## config.mk

```make
export PLATFORM = asap7
export DESIGN_NAME = fall_feature_extract
export DESIGN_NICKNAME = d
export VERILOG_FILES = /design/src/rtl/fall_feature_extract.sv
export SDC_FILE = /design/constraint.sdc
export NUM_CORES = 2
export LEC_CHECK = 0
export BUFFER_PORTS_ARGS = -buffer_cell BUFx2_ASAP7_75t_R
export CAP_MARGIN = 20
export CORE_ASPECT_RATIO = 0.75
export CORE_MARGIN = 1
export CORE_UTILIZATION = 35
export CORNER = BC
export DETAILED_ROUTE_END_ITERATION = 12
export REMOVE_ABC_BUFFERS = 1
export SLEW_MARGIN = 20
export SYNTH_ARGS = -nofsm -noshare
export SYNTH_HDL_FRONTEND = slang
export SYNTH_SLANG_ARGS = --single-unit
```

## constraint.sdc

```tcl
# times in ps, capacitances in fF
create_clock -name clk -period 910 [get_ports clk]
set_input_delay 0 -clock clk [delete_from_list [all_inputs] [get_ports clk]]
set_output_delay 0 -clock clk [all_outputs]
set_load 3 [all_outputs]
```

## src/rtl/fall_feature_extract.sv

```systemverilog
// Per-window mean and std-dev of Q8.8 accel magnitude; start pulses 19 cycles after the final window sample.
// Backpressure: none; a sample is taken on every sample_valid cycle, even while post-processing.
module fall_feature_extract #(
  parameter int WIN_LEN  = 32,
  parameter int LOG2_WIN = 5
) (
  input  logic               clk,
  input  logic               reset,
  input  logic               sample_valid,
  input  logic signed [15:0] sample_mag,
  output logic        [31:0] feature_mean,
  output logic        [31:0] feature_std,
  output logic               start,
  output logic               busy
);

  localparam int SW = 16 + LOG2_WIN;
  localparam int QW = 32 + LOG2_WIN;

  typedef enum logic [2:0] {ACCUM, MEAN, VAR, SQRT, OUT} state_t;
  state_t state, state_next;

  logic signed [SW-1:0]       sum_acc, sum_next;
  logic        [QW-1:0]       sumsq_acc, sumsq_next;
  logic        [LOG2_WIN-1:0] cnt;
  logic signed [31:0]         mag_ext, mag_sq;
  logic                       window_done;

  logic signed [15:0] mean_snap;
  logic        [31:0] sumsq_snap;
  logic        [31:0] mean_sq;
  logic signed [31:0] mean_ext, mean_prod;
  logic        [32:0] var_diff;

  logic [19:0] rem, rem_next;
  logic [15:0] root;
  logic [31:0] rad;
  logic [3:0]  sqrt_cnt;
  logic [21:0] rem_sh, trial;
  logic        ge;

  assign mag_ext     = 32'(sample_mag);
  assign mag_sq      = mag_ext * mag_ext;
  assign sum_next    = sum_acc + SW'(sample_mag);
  assign sumsq_next  = sumsq_acc + {{LOG2_WIN{1'b0}}, mag_sq};
  assign window_done = sample_valid && (cnt == LOG2_WIN'(WIN_LEN - 1));

  assign mean_ext  = 32'(mean_snap);
  assign mean_prod = mean_ext * mean_ext;
  // Borrow out of bit 32 means mean^2 exceeded E[x^2] through truncation; clamp to zero.
  assign var_diff  = {1'b0, sumsq_snap} - {1'b0, mean_sq};

  // Restoring root: bring down two radicand bits, try subtracting 4*root+1.
  assign rem_sh   = {rem, rad[31:30]};
  assign trial    = {4'b0000, root, 2'b01};
  assign ge       = (rem_sh >= trial);
  assign rem_next = ge ? (rem_sh[19:0] - trial[19:0]) : rem_sh[19:0];

  assign busy = (state != ACCUM);

  always_comb begin
    state_next = state;
    case (state)
      ACCUM: if (window_done) state_next = MEAN;
      MEAN:  state_next = VAR;
      VAR:   state_next = SQRT;
      SQRT:  if (sqrt_cnt == 4'd15) state_next = OUT;
      OUT:   state_next = ACCUM;
      default: state_next = ACCUM;
    endcase
  end

  always_ff @(posedge clk) begin
    if (reset) begin
      state <= ACCUM;
    end else begin
      state <= state_next;
    end
  end

  always_ff @(posedge clk) begin
    if (reset) begin
      sum_acc      <= '0;
      sumsq_acc    <= '0;
      cnt          <= '0;
      mean_snap    <= '0;
      sumsq_snap   <= '0;
      mean_sq      <= '0;
      rem          <= '0;
      root         <= '0;
      rad          <= '0;
      sqrt_cnt     <= '0;
      feature_mean <= '0;
      feature_std  <= '0;
      start        <= 1'b0;
    end else begin
      start <= 1'b0;

      if (sample_valid) begin
        if (window_done) begin
          // Snapshot only the bits that survive the divide by WIN_LEN.
          mean_snap  <= sum_next[SW-1 -: 16];
          sumsq_snap <= sumsq_next[QW-1 -: 32];
          sum_acc    <= '0;
          sumsq_acc  <= '0;
          cnt        <= '0;
        end else begin
          sum_acc    <= sum_next;
          sumsq_acc  <= sumsq_next;
          cnt        <= cnt + LOG2_WIN'(1);
        end
      end

      case (state)
        MEAN: mean_sq <= mean_prod;
        VAR: begin
          rad      <= var_diff[32] ? 32'd0 : var_diff[31:0];
          rem      <= '0;
          root     <= '0;
          sqrt_cnt <= '0;
        end
        SQRT: begin
          rem      <= rem_next;
          root     <= {root[14:0], ge};
          rad      <= {rad[29:0], 2'b00};
          sqrt_cnt <= sqrt_cnt + 4'd1;
        end
        OUT: begin
          feature_mean <= {{8{mean_snap[15]}}, mean_snap, 8'h00};
          feature_std  <= {8'h00, root, 8'h00};
          start        <= 1'b1;
        end
        default: ;
      endcase
    end
  end

endmodule

```

# Word-level counts from Yosys, hierarchy flattened
# Cells that the tools add are included.
dict set report op_classes {
  n_addsub 6
  mul 2
  n_lt_le_gt_ge 1
  n_eq_ne 8
  n_mux 13
  reduce_logical 6
}
# operator n
set op_table {}
lappend op_table {{16-bit by 16-bit multiplier with 32-bit output} 2}
lappend op_table {{32-bit one-hot mux with 2 select lines} 1}
lappend op_table {{20-bit one-hot mux with 2 select lines} 1}
lappend op_table {{37-bit by 32-bit adder with 37-bit output} 1}
lappend op_table {{37-bit 2-to-1 mux} 1}
lappend op_table {{32-bit by 32-bit subtractor with 33-bit output} 1}
lappend op_table {{32-bit 2-to-1 mux} 1}
lappend op_table {{16-bit one-hot mux with 2 select lines} 1}
lappend op_table {{22-bit by 18-bit greater-or-equal comparator with 1-bit output} 1}
lappend op_table {{21-bit by 16-bit adder with 21-bit output} 1}
lappend op_table {{21-bit 2-to-1 mux} 1}
lappend op_table {{20-bit 2-to-1 mux} 1}
lappend op_table {{20-bit by 18-bit subtractor with 20-bit output} 1}
lappend op_table {{3-bit one-hot mux with 4 select lines} 1}
lappend op_table {{4-bit one-hot mux with 2 select lines} 1}
lappend op_table {{3-bit by 2-bit equality test with 1-bit output (second input constant)} 2}
lappend op_table {{3-bit 2-to-1 mux} 2}
lappend op_table {{5-bit by 1-bit adder with 5-bit output (second input constant)} 1}
lappend op_table {{5-bit equality test (second input constant)} 1}
lappend op_table {{5-bit 2-to-1 mux} 1}
lappend op_table {{4-bit by 1-bit adder with 4-bit output (second input constant)} 1}
lappend op_table {{4-bit equality test (second input constant)} 1}
lappend op_table {{2-bit inequality test (second input constant)} 2}
lappend op_table {{2-bit AND reduction} 2}
lappend op_table {{7 further kinds} 7}
dict set report totals {
  regBits 251
  in_bits 19
  out_inout_bits 66
  wordCells 50
}

# Longest topological paths before layout
dict set report logic_depth {
  ltp_word 4
  mapped_depth 36
}

# Worst setup path after synthesis
# Ideal clock, no wire load.
dict set report synth_path {
  path_kind {reg2reg}
  from {reg mean_snap[6]}
  to {reg mean_sq[29]}
  setup_time_ps 15.1
  t_arrival_ps 846.8
  path_slack_ps 48.1
  path_stages_with_launch 36
  period_less_slack_ps 861.9
  cell_sequence {DFFHQNx1 > BUFx2 > BUFx2 > BUFx2 > NOR2x1 > FAx1 > INVx1 > FAx1 > OR2x2 > INVx1 > FAx1 > XOR2x2 > FAx1 > MAJx2 > MAJx2 > MAJx2 > MAJx2 > INVx1 > FAx1 > INVx1 > FAx1 > MAJx2 > OA221x2 > OR5x1 > AO32x1 > OAI21x1 > AOI211x1 > OR3x1 > MAJx2 > MAJx2 > MAJx2 > OA211x2 > OAI22x1 > NOR2x1 > XNOR2x2 > OA21x2}
}
dict set report synth_via {
  elab_chain_cells 1
}
# item line_no
set synth_rtl {}
lappend synth_rtl {{start, declared} 29} ;# logic signed [15:0] mean_snap;
lappend synth_rtl {{start signal, assigned} 102} ;# mean_snap <= sum_next[SW-1 -: 16];
lappend synth_rtl {{16-bit by 16-bit multiplier with 32-bit output} 49} ;# assign mean_prod = mean_ext * mean_ext;
lappend synth_rtl {{end signal, assigned} 115} ;# MEAN: mean_sq <= mean_prod;
lappend synth_rtl {{end, declared} 31} ;# logic [31:0] mean_sq;
# No other way between the ends.
# A chain may end at the register's enable or synchronous reset.

# Worst setup path in the final report
dict set report layout_path {
  from {reg mean_snap[5]}
  to {reg mean_sq[29]}
}
# The elaborated chain is that of the path after synthesis.

==> report_table.html <==
<table>
<tr><th>Metric</th><th>Value</th></tr>
<tr><th colspan="2">Placed design</th></tr>
<tr><td>Number of buffers added on ports</td><td>60</td></tr>
<tr><td>Post-placement cell count</td><td>about 4300</td></tr>
<tr><td>Cell Area, Placed</td><td>483 um^2</td></tr>
<tr><td>Routability congestion estimate</td><td>approximately 0.57</td></tr>
<tr><td>DP HPWL</td><td>7.58 mm</td></tr>
<tr><th colspan="2">Synth</th></tr>
<tr><td>Distinct cell type count of the synthesized netlist</td><td>46</td></tr>
<tr><td>Primary flip-flop cell chosen by synthesis mapping</td><td>DFFHQNx1_ASAP7_75t_R</td></tr>
<tr><td>Synthesized flop and latch total</td><td>250</td></tr>
<tr><td>Yosys warning total</td><td>1</td></tr>
<tr><td>Mapped Area</td><td>484 um^2</td></tr>
<tr><td>Per-instance average area after synthesis</td><td>approximately 0.12 um^2</td></tr>
<tr><td>Cell count after synthesis</td><td>approximately 4100</td></tr>
<tr><td>Portion of the post-synthesis area used by sequential elements</td><td>roughly 15%</td></tr>
<tr><td>Fraction of synthesis flops using an asynchronous set or reset pin</td><td>0%</td></tr>
<tr><th colspan="2">Routing</th></tr>
<tr><td>Detailed-route vias per instance</td><td>around 7.5</td></tr>
<tr><td>Router iterations before antenna repair</td><td>4</td></tr>
<tr><td>DR WL/cell</td><td>approximately 2.3 um</td></tr>
<tr><td>Post-DRT Antenna Nets</td><td>0</td></tr>
<tr><td>Total via count in the routed design</td><td>32100</td></tr>
<tr><td>Number of DRC violations after detailed-routing iteration 0</td><td>~640</td></tr>
<tr><td>Final Routed Wirelength</td><td>9.74 mm</td></tr>
<tr><td>DRC violations left</td><td>0</td></tr>
<tr><th colspan="2">STA</th></tr>
<tr><td>Final worst clock skew</td><td>around 7 ps</td></tr>
<tr><td>Crit share post-route</td><td>about 95%</td></tr>
<tr><td>TNS Setup</td><td>0 ps</td></tr>
<tr><td>Transition time at the pin with the least slew margin</td><td>243 ps</td></tr>
<tr><td>Count of final max-slew check failures</td><td>0</td></tr>
<tr><td>Unrepaired setup endpoints after global routing</td><td>no</td></tr>
<tr><td>Number of setup violations in the final report</td><td>0</td></tr>
<tr><td>Final count of hold timing violations</td><td>0</td></tr>
<tr><td>Peak Freq</td><td>roughly 1.2 GHz</td></tr>
<tr><td>Slew headroom</td><td>around a quarter</td></tr>
<tr><td>Time the worst path needs with I/O delays and setup</td><td>between 800 and 900 ps</td></tr>
<tr><th colspan="2">Worst setup path</th></tr>
<tr><td>Type of destination of the critical path</td><td>flop</td></tr>
<tr><td>Peak per-stage delay on the critical path</td><td>between 60 and 70 ps</td></tr>
<tr><td>Worst reg2reg startpoint</td><td>mean_snap[5]</td></tr>
<tr><td>R2r endpoint</td><td>mean_sq[29]</td></tr>
<tr><td>Most used cell along the critical path</td><td>MAJx2_ASAP7_75t_R</td></tr>
<tr><td>Worst endpoint data arrival time</td><td>approximately 920 ps</td></tr>
<tr><td>Timing endpoint of the critical path</td><td>mean_sq[29]</td></tr>
<tr><td>Data required time at the worst endpoint</td><td>just under 1000 ps</td></tr>
<tr><td>Depth of the most critical reg-to-reg path</td><td>33</td></tr>
<tr><td>Largest fanout on the critical path</td><td>5</td></tr>
<tr><td>Timing startpoint of the critical path</td><td>mean_snap[5]</td></tr>
<tr><td>Startpoint class of the critical path</td><td>flop</td></tr>
<tr><td>Worst-case register-to-register setup slack</td><td>between 40 and 50 ps</td></tr>
<tr><td>Kind of critical path</td><td>flop to flop</td></tr>
<tr><td>Cell with the biggest individual delay on the critical path</td><td>FAx1_ASAP7_75t_R</td></tr>
<tr><th colspan="2">GRT</th></tr>
<tr><td>Via count of the first global-routing pass</td><td>about 30000</td></tr>
<tr><td>First-pass GRT wire length</td><td>15.4 mm</td></tr>
<tr><td>Global router's overall resource usage</td><td>7.52%</td></tr>
<tr><td>Pin count of the biggest net entering global routing</td><td>around 100</td></tr>
<tr><td>Total grt overflow</td><td>0</td></tr>
<tr><th colspan="2">Clocking</th></tr>
<tr><td>Clock transition at the registers of the reported paths</td><td>20 ps</td></tr>
<tr><td>Count of hold buffers inserted by post-cts repair</td><td>4</td></tr>
<tr><td>Clock insertion delay at the later pin of the skew report</td><td>slightly above 60 ps</td></tr>
<tr><td>TritonCTS clock tree</td><td>done</td></tr>
<tr><td>CTS HTree Levels</td><td>1</td></tr>
<tr><td>Number of setup buffers added after CTS</td><td>0</td></tr>
<tr><td>Clock Tree Root</td><td>BUFx16f_ASAP7_75t_R</td></tr>
<tr><td>Number of CTS-inserted buffers</td><td>16</td></tr>
<tr><td>CTS-repair resized insts</td><td>0</td></tr>
<tr><td>Clock buffer depth</td><td>3</td></tr>
<tr><td>CTS Sinks</td><td>250</td></tr>
<tr><th colspan="2">Floorplan</th></tr>
<tr><td>Starting density of the core</td><td>about a third</td></tr>
<tr><td>Die Y</td><td>between 30 and 40 um</td></tr>
<tr><td>Area of the core</td><td>between 1000 and 1500 um^2</td></tr>
<tr><td>Horizontal die dimension</td><td>between 40 and 50 um</td></tr>
<tr><td>Boundary pin count</td><td>between 80 and 90</td></tr>
<tr><td>Number of placement rows</td><td>119</td></tr>
<tr><td>Die area</td><td>~1500 um^2</td></tr>
<tr><th colspan="2">Layout</th></tr>
<tr><td>Filler-free cell count of the finished design</td><td>about 4300</td></tr>
<tr><td>Post-route standard cell area excluding fillers</td><td>between 400 and 500 um^2</td></tr>
<tr><td>Area of the multi-input gates</td><td>~360 um^2</td></tr>
<tr><td>Register cell area after layout</td><td>around 73 um^2</td></tr>
<tr><td>Total inserted antenna cells</td><td>0</td></tr>
<tr><td>Signed area change from the synthesized netlist to the final layout</td><td>1.78%</td></tr>
<tr><td>Number of filler instances in the final layout</td><td>roughly 6500</td></tr>
<tr><td>Ratio of cells with drive above 1 in the final layout</td><td>about 40%</td></tr>
<tr><td>Number of nets in the final layout</td><td>4344</td></tr>
<tr><th colspan="2">Flow run</th></tr>
<tr><td>Count of maximum capacitance violations</td><td>0</td></tr>
<tr><th colspan="2">Status</th></tr>
<tr><td>Run status</td><td>finished clean</td></tr>
<tr><th colspan="2">Worst hold path</th></tr>
<tr><td>Class of the worst hold path</td><td>input port to flop</td></tr>
</table>
## routing by layer
metal / vias to the layer above / wire length (um) / GRT usage (%)
M2: 18600 / 4350 / 20.5
M6: 0 / 0 / 0
M4: 101 / 739 / 1.28
M1: 12000 / - / -
M5: 0 / 87 / 0.394
M7: - / 0 / 0
M3: 1386 / 4560 / 14.5
## worst min-delay path by stage
stage / startpoint / end / slack [ps] / cells after the start
2_1_floorplan: reset / rad[0] / -5 / 1
3_3_place_gp: reset / root[6] / 31 / 2
3_5_place_dp: reset / root[7] / 31 / 2
4_1_cts: sample_mag[2] / sum_acc[2] / 0.2 / 5
5_1_grt: sample_valid / sumsq_acc[9] / 5 / 3
6_report: reset / root[1] / 6 / 5
## cell type report
cell class / count / share of cell area (%)
multi-input cells: 2847 / 73.1
well taps: 298 / 1.76
flip-flops and latches: 250 / 14.8
clock buffers: 22 / 1.66
tie cells: 24 / 0.213
repair buffers: 104 / 1.69
inverters: 737 / 6.55
clock inverters: 5 / 0.186
## stage by stage
step | setup slack, ps | hold slack [ps] | util [%]
after floorplan | 16.7 | -5.27 | -
after global placement | 45.2 | 31.2 | 35.1
after detailed placement | 41.1 | 31.1 | 35.1
after CTS | 41.6 | 0.202 | 35.8
after global routing | 0.544 | 4.95 | 35.8
final | 43.3 | 6.04 | 35.8
## logic make-up (layout without fill, tap and decap cells)
family / count (synthesis) / in the layout / share of synthesized area (%)
AOI/OAI and AO/OA: 682 / 682 / 16.8
xor gates and xnor gates: 525 / 525 / 17.4
adders and majority gates: 550 / 550 / 20.1
buffers and inverters: 989 / 868 / 10.5
DFF: 250 / 250 / 15.1
other: 1 / 24 / 0.00903
and+or+nand+nor: 1090 / 1090 / 20.2
## synth_stat cells (21+ instances only)
master / instances / area [um^2]
INVx1_ASAP7_75t_R: 736 / 32.2
XNOR2x2_ASAP7_75t_R: 386 / 61.9
FAx1_ASAP7_75t_R: 345 / 70.4
AND2x2_ASAP7_75t_R: 295 / 25.8
DFFHQNx1_ASAP7_75t_R: 250 / 72.9
BUFx2_ASAP7_75t_R: 248 / 18.1
NOR2x1_ASAP7_75t_R: 227 / 19.9
NAND2x1_ASAP7_75t_R: 206 / 18.0
MAJx2_ASAP7_75t_R: 205 / 26.9
OA21x2_ASAP7_75t_R: 158 / 16.1
XOR2x2_ASAP7_75t_R: 139 / 22.3
AO21x1_ASAP7_75t_R: 134 / 11.7
OA211x2_ASAP7_75t_R: 127 / 14.8
OR3x1_ASAP7_75t_R: 102 / 8.92
AND3x1_ASAP7_75t_R: 88 / 7.70
OR2x2_ASAP7_75t_R: 88 / 7.70
AOI21x1_ASAP7_75t_R: 48 / 5.60
OAI22x1_ASAP7_75t_R: 42 / 6.12
AOI211x1_ASAP7_75t_R: 33 / 5.77
OAI21x1_ASAP7_75t_R: 31 / 3.62
AND4x1_ASAP7_75t_R: 26 / 2.65
OR4x1_ASAP7_75t_R: 25 / 2.55
AO22x1_ASAP7_75t_R: 23 / 3.02
AO221x1_ASAP7_75t_R: 21 / 3.06
## registers in the layout, summed over array words and instances, names as in the netlist
signal and cells:
sumsq_acc 37, rad 32, sumsq_snap 32, mean_sq 31, sum_acc 21, rem 20
feature_mean 16, feature_std 16, mean_snap 16, root 16, cnt 5, sqrt_cnt 4
state 3, start 1
## worst max-delay path: cells and delay by family, from the launching register on
family	cells	cell delay [ps]
buf+inv	5	65
flops	1	51
xor+xnor	2	56
compound gates	7	124
simple gates	5	120
fa+ha+maj	14	438
## placed cells by master (no fill, tap or decap), types with 6 or more instances in the layout
cell type,count
OR5x1_ASAP7_75t_R,7
XNOR2x2_ASAP7_75t_R,386
INVx1_ASAP7_75t_R,735
OAI22x1_ASAP7_75t_R,42
XOR2x2_ASAP7_75t_R,139
TIELOx1_ASAP7_75t_R,24
DFFHQNx1_ASAP7_75t_R,250
AO31x2_ASAP7_75t_R,6
AO32x1_ASAP7_75t_R,14
AO211x2_ASAP7_75t_R,6
NAND2x1_ASAP7_75t_R,206
BUFx24_ASAP7_75t_R,15
AND4x1_ASAP7_75t_R,26
MAJx2_ASAP7_75t_R,205
OR2x2_ASAP7_75t_R,88
AOI211x1_ASAP7_75t_R,33
FAx1_ASAP7_75t_R,345
AO221x1_ASAP7_75t_R,21
OA211x2_ASAP7_75t_R,127
AND5x1_ASAP7_75t_R,10
AND2x2_ASAP7_75t_R,295
NOR2x1_ASAP7_75t_R,227
NAND3x1_ASAP7_75t_R,8
AND3x1_ASAP7_75t_R,87
BUFx3_ASAP7_75t_R,37
AO21x1_ASAP7_75t_R,134
AO22x1_ASAP7_75t_R,23
OR3x1_ASAP7_75t_R,102
OA22x2_ASAP7_75t_R,14
BUFx2_ASAP7_75t_R,65
OA21x2_ASAP7_75t_R,158
OA31x2_ASAP7_75t_R,9
AOI21x1_ASAP7_75t_R,48
OAI21x1_ASAP7_75t_R,31
OR4x1_ASAP7_75t_R,25
Power is not shown: default switching activity piles up to over one toggle a cycle in this logic, so the estimate is an artifact.
